[src/rtl/instr_fetch_unit.sv]
// Instruction fetch stage: owns the program counter, issues reads to a
// synchronous instruction memory, buffers returned words in a 2-entry queue
// and hands them to decode under a valid/ready handshake. A taken branch
// flushes the queue and redirects the PC.
module instr_fetch_unit #(
  parameter int unsigned           ADDR_W   = 32,
  parameter int unsigned           INSTR_W  = 32,
  parameter logic [ADDR_W-1:0]     RESET_PC = '0
) (
  input  logic               clk,
  input  logic               rst,
  input  logic               start,
  output logic               imem_rd_en,
  output logic [ADDR_W-1:0]  imem_addr,
  input  logic [INSTR_W-1:0] imem_rdata,
  input  logic               branch_taken,
  input  logic [ADDR_W-1:0]  branch_target,
  input  logic               dec_ready,
  output logic               instr_valid,
  output logic [INSTR_W-1:0] instruccion,
  output logic [ADDR_W-1:0]  dirIntruction,
  output logic [ADDR_W-1:0]  pc_plus8
);

  localparam logic [0:0] S_IDLE = 1'b0;
  localparam logic [0:0] S_RUN  = 1'b1;

  // Architectural and pipeline state
  logic [0:0]               state_q, state_d;
  logic [ADDR_W-1:0]        pc_q, pc_d;
  logic [ADDR_W-1:0]        tag_q, tag_d;        // address of the read in flight
  logic                     inflight_q, inflight_d;
  logic                     squash_q, squash_d;

  // 2-entry instruction queue
  logic [1:0]               count_q, count_d;
  logic                     wr_ptr_q, wr_ptr_d;
  logic                     rd_ptr_q, rd_ptr_d;
  logic [1:0][INSTR_W-1:0]  q_instr_q, q_instr_d;
  logic [1:0][ADDR_W-1:0]   q_addr_q, q_addr_d;

  // Per-cycle control
  logic                     flush;
  logic                     pop;
  logic                     push;
  logic                     issue;
  logic [2:0]               occupancy;

  // The low address bits of a redirect are forced to zero, never consumed.
  logic                     unused_tgt_bits;
  assign unused_tgt_bits = ^branch_target[1:0];

  // Handshake, credit check and redirect decisions for this cycle
  always_comb begin
    flush      = (state_q == S_RUN) && branch_taken;
    pop        = (count_q != 2'd0) && dec_ready;
    // A returning word lands one cycle after its issue; a redirect in that
    // same cycle discards it through the flush.
    push       = inflight_q && !squash_q && !flush;
    // Entries queued plus the one on its way, minus the one leaving now,
    // must leave room so the return always has a free slot.
    occupancy  = {1'b0, count_q} + {2'b00, inflight_q} - {2'b00, pop};
    issue      = (state_q == S_RUN) && !branch_taken && (occupancy < 3'd2);
  end

  // Next-state computation for FSM, PC, tag and queue
  always_comb begin
    // NOTE: every variable gets a default first so no path leaves it
    // unassigned; a missing default here would infer a latch.
    state_d    = state_q;
    pc_d       = pc_q;
    tag_d      = tag_q;
    inflight_d = issue;
    squash_d   = flush && inflight_q;
    count_d    = count_q;
    wr_ptr_d   = wr_ptr_q;
    rd_ptr_d   = rd_ptr_q;
    q_instr_d  = q_instr_q;
    q_addr_d   = q_addr_q;

    if ((state_q == S_IDLE) && start) begin
      state_d = S_RUN;
    end

    if (flush) begin
      pc_d     = {branch_target[ADDR_W-1:2], 2'b00};
      count_d  = 2'd0;
      wr_ptr_d = 1'b0;
      rd_ptr_d = 1'b0;
    end else begin
      if (issue) begin
        pc_d  = pc_q + ADDR_W'(4);
        tag_d = pc_q;
      end
      if (push) begin
        q_instr_d[wr_ptr_q] = imem_rdata;
        q_addr_d[wr_ptr_q]  = tag_q;
        wr_ptr_d            = ~wr_ptr_q;
      end
      if (pop) begin
        rd_ptr_d = ~rd_ptr_q;
      end
      count_d = count_q + {1'b0, push} - {1'b0, pop};
    end
  end

  // State registers with synchronous reset
  always_ff @(posedge clk) begin
    // NOTE: sequential state uses non-blocking assignments so every flop
    // samples the pre-edge values regardless of statement order.
    if (rst) begin
      state_q    <= S_IDLE;
      pc_q       <= RESET_PC;
      tag_q      <= RESET_PC;
      inflight_q <= 1'b0;
      squash_q   <= 1'b0;
      count_q    <= 2'd0;
      wr_ptr_q   <= 1'b0;
      rd_ptr_q   <= 1'b0;
      // NOTE: the queue storage is reset too; it is only two words and it
      // makes the head outputs read zero after reset instead of X.
      q_instr_q  <= '0;
      q_addr_q   <= '0;
    end else begin
      state_q    <= state_d;
      pc_q       <= pc_d;
      tag_q      <= tag_d;
      inflight_q <= inflight_d;
      squash_q   <= squash_d;
      count_q    <= count_d;
      wr_ptr_q   <= wr_ptr_d;
      rd_ptr_q   <= rd_ptr_d;
      q_instr_q  <= q_instr_d;
      q_addr_q   <= q_addr_d;
    end
  end

  // Output drive: memory request and queue head
  always_comb begin
    imem_rd_en    = issue;
    imem_addr     = pc_q;
    instr_valid   = (count_q != 2'd0);
    instruccion   = q_instr_q[rd_ptr_q];
    dirIntruction = q_addr_q[rd_ptr_q];
    pc_plus8      = q_addr_q[rd_ptr_q] + ADDR_W'(8);
  end

  // The credit rule must never let a return land in a full queue.
  assert property (@(posedge clk) disable iff (rst)
                   !(push && !pop && (count_q == 2'd2)));

endmodule

[config.mk]
export PLATFORM = ihp-sg13g2
export DESIGN_NAME = instr_fetch_unit
export DESIGN_NICKNAME = d
export VERILOG_FILES = /design/src/rtl/instr_fetch_unit.sv
export SDC_FILE = /design/constraint.sdc
export NUM_CORES = 1
export LEC_CHECK = 0
export BUFFER_PORTS_ARGS = -buffer_cell sg13g2_buf_4
export CAP_MARGIN = 40
export CORE_AREA = 20 20 239 351
export DETAILED_ROUTE_END_ITERATION = 12
export DIE_AREA = 0 0 259 371
export PLACE_DENSITY = 0.4
export SYNTH_ARGS = -nofsm -noshare
export SYNTH_HDL_FRONTEND = slang
export SYNTH_SLANG_ARGS = --single-unit
export TNS_END_PERCENT = 1
[constraint.sdc]
create_clock -name clk -period 2.6 [get_ports clk]
set_input_delay 0.26 -clock clk [delete_from_list [all_inputs] [get_ports clk]]
set_output_delay 0.26 -clock clk [all_outputs]
set_load 0.1 [all_outputs]
==> results of run 1 <==
-- worst paths after layout --
| path | from | slack [ns] | end | depth (start not counted) |
|---|---|---|---|---|
| worst max-delay path | rd_ptr_q$_SDFFE_PP0P_ | 0.23 | pc_plus8[23] | 11 |
| worst max register to register | inflight_q$_SDFF_PP0_ | 0.69 | q_instr_q[21]$_SDFFE_PP0P_ | 7 |
| worst min-delay path | branch_target[6] | 0.13 | imem_addr[6]$_SDFFE_PP0P_ | 3 |
| worst min register to register | inflight_q$_SDFF_PP0_ | 0.29 | squash_q$_SDFF_PP0_ | 1 |
-- report_power, final --
group,internal [µW],switching (µW)
sequential,4070,44.6
clock,2730,1080
combinational,177,405
total,6980,1530
-- layout by cell type (no fill, tap or decap), types with 3 or more instances in the layout --
master,synthesis,routed
and2_1,9,9
xor2_1,20,20
xnor2_1,34,34
nand2_1,347,347
a21oi_1,190,190
or2_1,3,3
nor2b_1,9,9
tiehi,1,191
nor4_1,6,6
nor2_1,22,22
dfrbpq_1,191,190
buf_2,8,17
nand3_1,23,23
buf_1,81,91
a21o_1,3,3
buf_16,0,49
buf_4,1,193
and3_1,4,4
mux2_1,57,57
inv_1,20,21
o21ai_1,41,41
tielo,1,6
nand4_1,11,11
nor3_1,15,15
nand2b_1,10,10
-- final cells by class --
cell class	instances	area, µm²
Timing Repair Buffer	301	3620
Sequential cell	191	9360
Inverter	20	109
Tie cell	197	1430
Fill cell	4713	46700
Clock buffer	49	2220
Multi-Input combinational cell	811	7600
Clock inverter	1	5.44
-- flip-flops by register name (all words and copies together) (netlist names) --
| name | cells |
|---|---|
| wr_ptr_q | 1 |
| count_q | 2 |
| imem_addr | 30 |
| tag_q | 30 |
| q_addr_q | 60 |
| inflight_q | 1 |
| rd_ptr_q | 1 |
| state_q | 1 |
| squash_q | 1 |
| q_instr_q | 64 |
-- what timing repair did --
item,4_1_cts,5_1_grt
cloned,0,0
pin swaps,5,3
endpoints found under the setup margin,4,7
gates resized for setup,2,1
hold buffers,0,0
setup buffers,1,3
-- tightest hold or removal path, cell delays in order --
cell     delay, ns
buf_4         0.06
nand3_1       0.03
o21ai_1       0.04
-- cells by family (layout without fill, tap and decap cells) --
kind of cell    Yosys count  count (layout)  share of synthesized area, %
compound gates          236             236                          12.1
xor+xnor                 54              54                          4.41
buf+inv                 111             371                          4.54
flops                   191             191                          52.6
mux                      57              57                          5.82
other cells               2             197                        0.0816
simple gates            464             464                          20.4
-- stage by stage --
step	setup slack (ns)	total power (µW)	cells	instance area, µm²	hold WS (ns)
after floorplan	0.0960	4520	1310	19200	0.265
after global placement	0.358	4740	1516	22100	0.286
after detailed placement	0.289	4740	1516	22100	0.290
after CTS	0.0444	8600	1567	24300	0.0887
after global routing	0.00200	8770	1570	24300	0.0883
final	0.232	8520	1570	24300	0.133
-- per-layer routing --
metal,wire length (µm),GRT usage [%]
Metal2,22100,13.9
Metal3,21500,10.6
Metal4,220,0
Metal5,0,0
==> flow_summary.ini, run 1 <==
[placement]
place_congestion = 0.510
place_hpwl_um = 35200
io_buffers = 190

[synthesis]
netlist_instances = 1115
synth_warnings = 1
yosys-top-cells-count = nand2_1 (347), dfrbpq_1 (191), a21oi_1 (190), buf_1 (81), mux2_1 (57)
synthFlopType = dfrbpq_1
syn_area_mm2 = 0.0178
synth.area.top_cells = dfrbpq_1 (53%), nand2_1 (14%), a21oi_1 (9.7%)
yosysUniqueCellTypes = 31
ys_seq_area_share_pct = 52.6
synth_top_cell_by_area = dfrbpq_1
syn_area_per_cell_um2 = 15.9
synth_top_cell_area_share_pct = 52.6
ys_ff_latch = 191
synth_most_common_cell = nand2_1

[timing]
fmax_mhz = 422
drv_fanout = 1
period_share_pct = 91.1
layout_min_cycle_time_ns = 2.37
setup_viol = 0
finalHoldViolations = 0
clock_skew_ns = 0.00530
rsz0062_at_grt = no
finalMaxSlewViolations = 0
fin_tns_setup_ns = 0
worst_slew_pin_slew_ns = 0.512
max_slew_margin_pct = 79.6

[cts]
cts_buffers = 49
clk_latency_ns = 0.30
root_buffer = buf_16
h-tree-depth = 5
cts.sinks = 191
clk_pin_slew_ns = 0.02
cts_tree = done
clockBufferDepth = 3

[worst_setup_path]
critPathTopFamily = buffers and inverters
worstSetupStartpointType = flop
cp.arrival_ns = 2.11
path_max_fanout = 8
crit_chain = buf_2 > buf_2 > buf_1 > nand3_1 > o21ai_1 > nand2_1 > or4_2 > buf_1 > a21oi_1 > xor2_1 > buf_4
worst-setup-path-type = flop to output port
slowest_stage = or4_2
cp_num_buf_inv = 5
cp.required_ns = 2.34
cpPeakStageDelay_ns = 0.32
end_kind = output port

[power_and_ir_drop]
p_per_area_mw_per_mm2 = 350
ir_worst_vdd_mv = 15.4
p_leak_uw = 3.04

[final_layout]
drive_above_1_share_pct = 16.8
num_antenna_cells = 0
finish.utilization_pct = 34.3
fin_nets = 1640
area_growth_pct = 36.9

[route]
antenna_left = 0
drt-total-wl_um = 43800
initialDrtViolationCount = 259
avgViaCountPerCell = 5.28
vias = 8285
wire_per_inst_um = 27.9
drc_errors = 0
drt_pass1_iterations = 4

[global_routing]
grt_pass1_vias = 8929
grt_pass1_wl_um = 65100
track_usage_pct = 6.04
grt_max_degree = 17
grt_overflow = 0
antenna_found_initial = 0

[run_status]
violations = fanout limit
status = finished with violations

[hold_path]
hold_path_class = input port to flop

[floorplanning]
core_mm2 = 0.0710
die_area_mm2 = 0.0961
tap_cells = 0
die_h_um = 371
rows = 86
die_w_um = 259
num_io_pins = 199
initial_core_util_pct = 25.0

[job]
drv_cap = 0
(Power assumes the default switching activity.)
==> run 2: changes to the inputs <==
- CTS_CLUSTER_SIZE: unset -> 8
- clock period: 2.6 -> 2.64 ns (I/O delays scaled with it)
==> flow_summary.ini, run 2 (synthesis results as in run 1) <==
[timing]
rsz0062_at_grt = no
clock_skew_ns = 0.00516
fin_tns_setup_ns = 0
drv_fanout = 1
setup_viol = 0
finalMaxSlewViolations = 0
layout_min_cycle_time_ns = 2.38
max_slew_margin_pct = 78.7
worst_slew_pin_slew_ns = 0.534
finalHoldViolations = 0
period_share_pct = 90.2
fmax_mhz = 420

[cts]
cts.sinks = 191
clockBufferDepth = 3
root_buffer = buf_16
clk_latency_ns = 0.30
cts_tree = done
clk_pin_slew_ns = 0.02
ctsHoldBuffers = 0
h-tree-depth = 5
cts_buffers = 49

[worst_setup_path]
r2r_slack_ns = 0.69
worstSetupStartpointType = flop
cp.arrival_ns = 2.12
crit_chain = buf_4 > buf_2 > buf_1 > nand3_1 > o21ai_1 > nand2_1 > or4_1 > buf_1 > nor3_1 > xor2_1 > buf_4
critPathTopFamily = buffers and inverters
end_kind = output port
cpPeakStageDelay_ns = 0.28
r2r-start = inflight_q$_SDFF_PP0_
path_max_fanout = 8
cp_num_buf_inv = 5
slowest_stage = or4_1
cp.required_ns = 2.38
worst-setup-path-type = flop to output port
reg2regPathDepth = 7
r2r-end = q_addr_q[63]$_SDFFE_PP0P_

[route]
vias = 8164
drt-total-wl_um = 43600
drc_errors = 0
antenna_left = 0
drt_pass1_iterations = 3
initialDrtViolationCount = 197
avgViaCountPerCell = 5.16
wire_per_inst_um = 27.6

[floorplanning]
core_mm2 = 0.0710
num_io_pins = 199
die_w_um = 259
tap_cells = 0
die_area_mm2 = 0.0961
initial_core_util_pct = 25.0
rows = 86
die_h_um = 371

[final_layout]
top_regs = q_instr_q x64, q_addr_q x60
top_register = q_instr_q
fin_nets = 1652
final_common_cell = nand2_1
instances_no_fill = 1582
fillerInstances = 4739
drive_above_1_share_pct = 16.2
area_growth_pct = 37.4
largest_reg_flops = 64
num_antenna_cells = 0
mostFrequentLayoutCells = nand2_1 (347), tiehi (191), buf_4 (191), a21oi_1 (190), dfrbpq_1 (190)

[global_routing]
grt_pass1_vias = 9071
track_usage_pct = 6.05
grt_max_degree = 17
grt_pass1_wl_um = 65400
grt_overflow = 0
antenna_found_initial = 0

[power_and_ir_drop]
p_per_area_mw_per_mm2 = 343
power.total_uw = 8390
p_leak_uw = 3.03
ir_worst_vdd_mv = 11.4

[placement]
io_buffers = 190
place_hpwl_um = 35400
place_congestion = 0.509
dp_cells = 1524

[job]
drv_cap = 0

[run_status]
violations = fanout limit
status = finished with violations

[hold_path]
hold_path_depth = 3
min_to = q_instr_q[10]$_SDFFE_PP0P_
holdCritStartpoint = imem_rdata[10]
hold_path_class = input port to flop
==> run 2: cell types whose count changed in the layout (fill, tap and decap cells not counted) <==
cell	before	now
buf_1	91	109
buf_4	193	191
buf_2	17	11
or4_1	1	2
or4_2	1	0
buf_8	0	2
==> run 2: worst max path at each step <==
stage                               start  cells after the start  slack (ns)           end
global route        rd_ptr_q$_SDFFE_PP0P_                     11        0.01  pc_plus8[26]
global placement    rd_ptr_q$_SDFFE_PP0P_                      9        0.31  pc_plus8[26]
detailed placement  rd_ptr_q$_SDFFE_PP0P_                      9        0.31  pc_plus8[26]
floorplan           rd_ptr_q$_SDFFE_PP0P_                      8        0.13  pc_plus8[27]
finish              rd_ptr_q$_SDFFE_PP0P_                     11        0.26  pc_plus8[26]
CTS                 rd_ptr_q$_SDFFE_PP0P_                      9       -0.03  pc_plus8[31]
==> run 2: per-layer routing <==
layer	global-route usage [%]	wire length [µm]	vias up
Metal1	-	-	4594
Metal2	13.9	22300	3558
Metal3	10.6	21300	12
Metal4	0	36	0
Metal5	0	0	-
==> run 2: final cells by class <==
type                       instances  area [µm²]  area share (%)
sequential                       191        9360            38.3
multi-input combinational        811        7600            31.1
timing repair buffer             313        3710            15.2
clock buffer                      49        2220            9.10
tie                              197        1430            5.85
inverter                          20         109           0.446
clock inverter                     1        5.44          0.0223
==> run 2: worst min-delay path, stage by stage <==
cell,delay (ns)
buf_4,0.06
nand2_1,0.03
a21oi_1,0.05
==> run 2: repair_timing <==
item | in CTS | in global routing
gates cloned | 0 | 0
setup endpoints to repair | 4 | 9
setup buffers | 1 | 7
gates resized for setup | 0 | 3
pin swaps | 1 | 3
==> run 2: metrics by stage <==
step / hold slack, ns / setup slack, ns / utilization (%) / cell area [µm²]
3_5_place_dp: 0.289 / 0.306 / 31.2 / 22100
2_1_floorplan: 0.265 / 0.132 / - / 19200
5_1_grt: 0.0924 / 0.0137 / 34.4 / 24400
3_3_place_gp: 0.286 / 0.312 / 31.2 / 22100
4_1_cts: 0.0850 / -0.0346 / 34.3 / 24400
6_report: 0.139 / 0.259 / 34.4 / 24400
==> run 2: report_power, final <==
| part | total [µW] | internal, µW | switching, µW |
|---|---|---|---|
| registers | 4060 | 4010 | 42.8 |
| clock network | 3760 | 2690 | 1060 |
| logic | 576 | 178 | 399 |
| total | 8390 | 6880 | 1510 |
==> run 3: changes to the inputs <==
==> constraint.sdc (replaced) <==
create_clock -name clk -period 2.64 [get_ports clk]
set_input_delay 0.528 -clock clk [delete_from_list [all_inputs] [get_ports clk]]
set_output_delay 0.528 -clock clk [all_outputs]
set_load 0.1 [all_outputs]
==> flow_summary.ini, run 3 (synthesis results as in run 1) <==
[final_layout]
fillerInstances = 4711
seqCellArea_mm2 = 0.00936
fin_area_mm2 = 0.0245
top_regs = q_instr_q x64, q_addr_q x60
num_antenna_cells = 0
fin_nets = 1656
mostFrequentLayoutCells = nand2_1 (345), buf_4 (194), tiehi (191), a21oi_1 (190), dfrbpq_1 (190)
multi_input_area_mm2 = 0.00763
top_register = q_instr_q
largest_reg_flops = 64
drive_above_1_share_pct = 17.0
final_common_cell = nand2_1
area_growth_pct = 38.1
instances_no_fill = 1586

[timing]
fmax_mhz = 409
worst_slew_pin_slew_ns = 0.496
period_share_pct = 92.7
clock_skew_ns = 0.00578
layout_min_cycle_time_ns = 2.45
finalHoldViolations = 0
drv_fanout = 1
setup_viol = 0
finalMaxSlewViolations = 0
max_slew_margin_pct = 80.2

[worst_setup_path]
path_max_fanout = 8
cp.arrival_ns = 1.92
worstSetupStartpointType = flop
end_kind = output port
worst-setup-path-type = flop to output port
cp.required_ns = 2.11

[power_and_ir_drop]
power.total_uw = 8390
ir_worst_vdd_mv = 18.7
p_leak_uw = 3.03
p_per_area_mw_per_mm2 = 342

[cts]
cts_tree = done
ctsHoldBuffers = 0
clk_pin_slew_ns = 0.02
cts_buffers = 49
cts.sinks = 191
h-tree-depth = 5
root_buffer = buf_16
clk_latency_ns = 0.30
clockBufferDepth = 3

[route]
wl_metal4_um = 193
initialDrtViolationCount = 276
drt-total-wl_um = 43300
vias = 8261
wl_metal3_um = 20900
wire_per_inst_um = 27.3
avgViaCountPerCell = 5.21
highest_layer = Metal4
drc_errors = 0
antenna_left = 0
wl_metal2_um = 22200
drt_pass1_iterations = 4

[job]
drv_cap = 0

[placement]
dp_cells = 1526
place_congestion = 0.522
place_area_mm2 = 0.0222
place_hpwl_um = 34600
io_buffers = 190

[global_routing]
grt_max_degree = 17
track_usage_pct = 5.97
grt_overflow = 0
grt_pass1_vias = 9085
grt_pass1_wl_um = 64400
antenna_found_initial = 0

[floorplanning]
tap_cells = 0
initial_core_util_pct = 25.0
rows = 86
die_h_um = 371
die_w_um = 259
die_area_mm2 = 0.0961
num_io_pins = 199
core_mm2 = 0.0710

[hold_path]
hold_path_class = flop to flop

[run_status]
status = finished with violations
violations = fanout limit
run 3: changes by cell type in the layout (fill, tap and decap cells not counted), sizes merged:
cell  delta
buf      +4
run 3: metal layers:
layer / up-vias / global-route usage [%]
Metal4: 0 / 0
Metal3: 33 / 10.4
Metal5: - / 0
Metal2: 3627 / 13.7
Metal1: 4601 / -
run 3: report_power, final:
group	internal, µW	switching (µW)
combinational	177	399
sequential	4010	45.5
clock	2690	1060
run 3: worst paths after layout:
path,from,endpoint,slack [ns],cells after the start
setup / recovery,rd_ptr_q$_SDFFE_PP0P_,pc_plus8[30],0.19,12
hold / removal,q_instr_q[48]$_SDFFE_PP0P_,q_instr_q[48]$_SDFFE_PP0P_,0.29,2
setup reg to reg,imem_addr[13]$_SDFFE_PP0P_,imem_addr[26]$_SDFFE_PP0P_,0.71,6
hold reg to reg,q_instr_q[48]$_SDFFE_PP0P_,q_instr_q[48]$_SDFFE_PP0P_,0.29,2
run 3: final cells by class:
type | count | share of cell area, %
Clock buffer | 49 | 9.06
Clock inverter | 1 | 0.0222
Inverter | 20 | 0.444
Multi-Input combinational cell | 811 | 31.1
Sequential cell | 191 | 38.1
Tie cell | 197 | 5.83
Timing Repair Buffer | 317 | 15.5
run 3: through the flow:
step	worst slack, ns	util [%]	hold slack, ns	TNS, ns
4_1_cts	-0.0252	34.4	0.296	-0.0252
2_1_floorplan	-0.0274	-	0.265	-0.0395
3_3_place_gp	0.223	31.2	0.286	0
3_5_place_dp	0.211	31.2	0.290	0
6_report	0.194	34.6	0.293	0
5_1_grt	-0.0227	34.6	0.310	-0.0248
run 3: critical path: stages (launching register included):
cell and delay, ns:
dfrbpq_2 0.21, buf_8 0.09, buf_4 0.10, buf_1 0.10, nand2b_1 0.10, o21ai_1 0.12
nand2_2 0.09, or4_1 0.20, buf_4 0.11, buf_4 0.09, nor3_2 0.11, xor2_1 0.16
buf_8 0.14
run 3: what timing repair did:
action | CTS | global route
gates cloned | 0 | 0
endpoints found under the setup margin | 16 | 15
gates resized for setup | 3 | 12
pin swaps | 1 | 2
setup buffers | 2 | 8
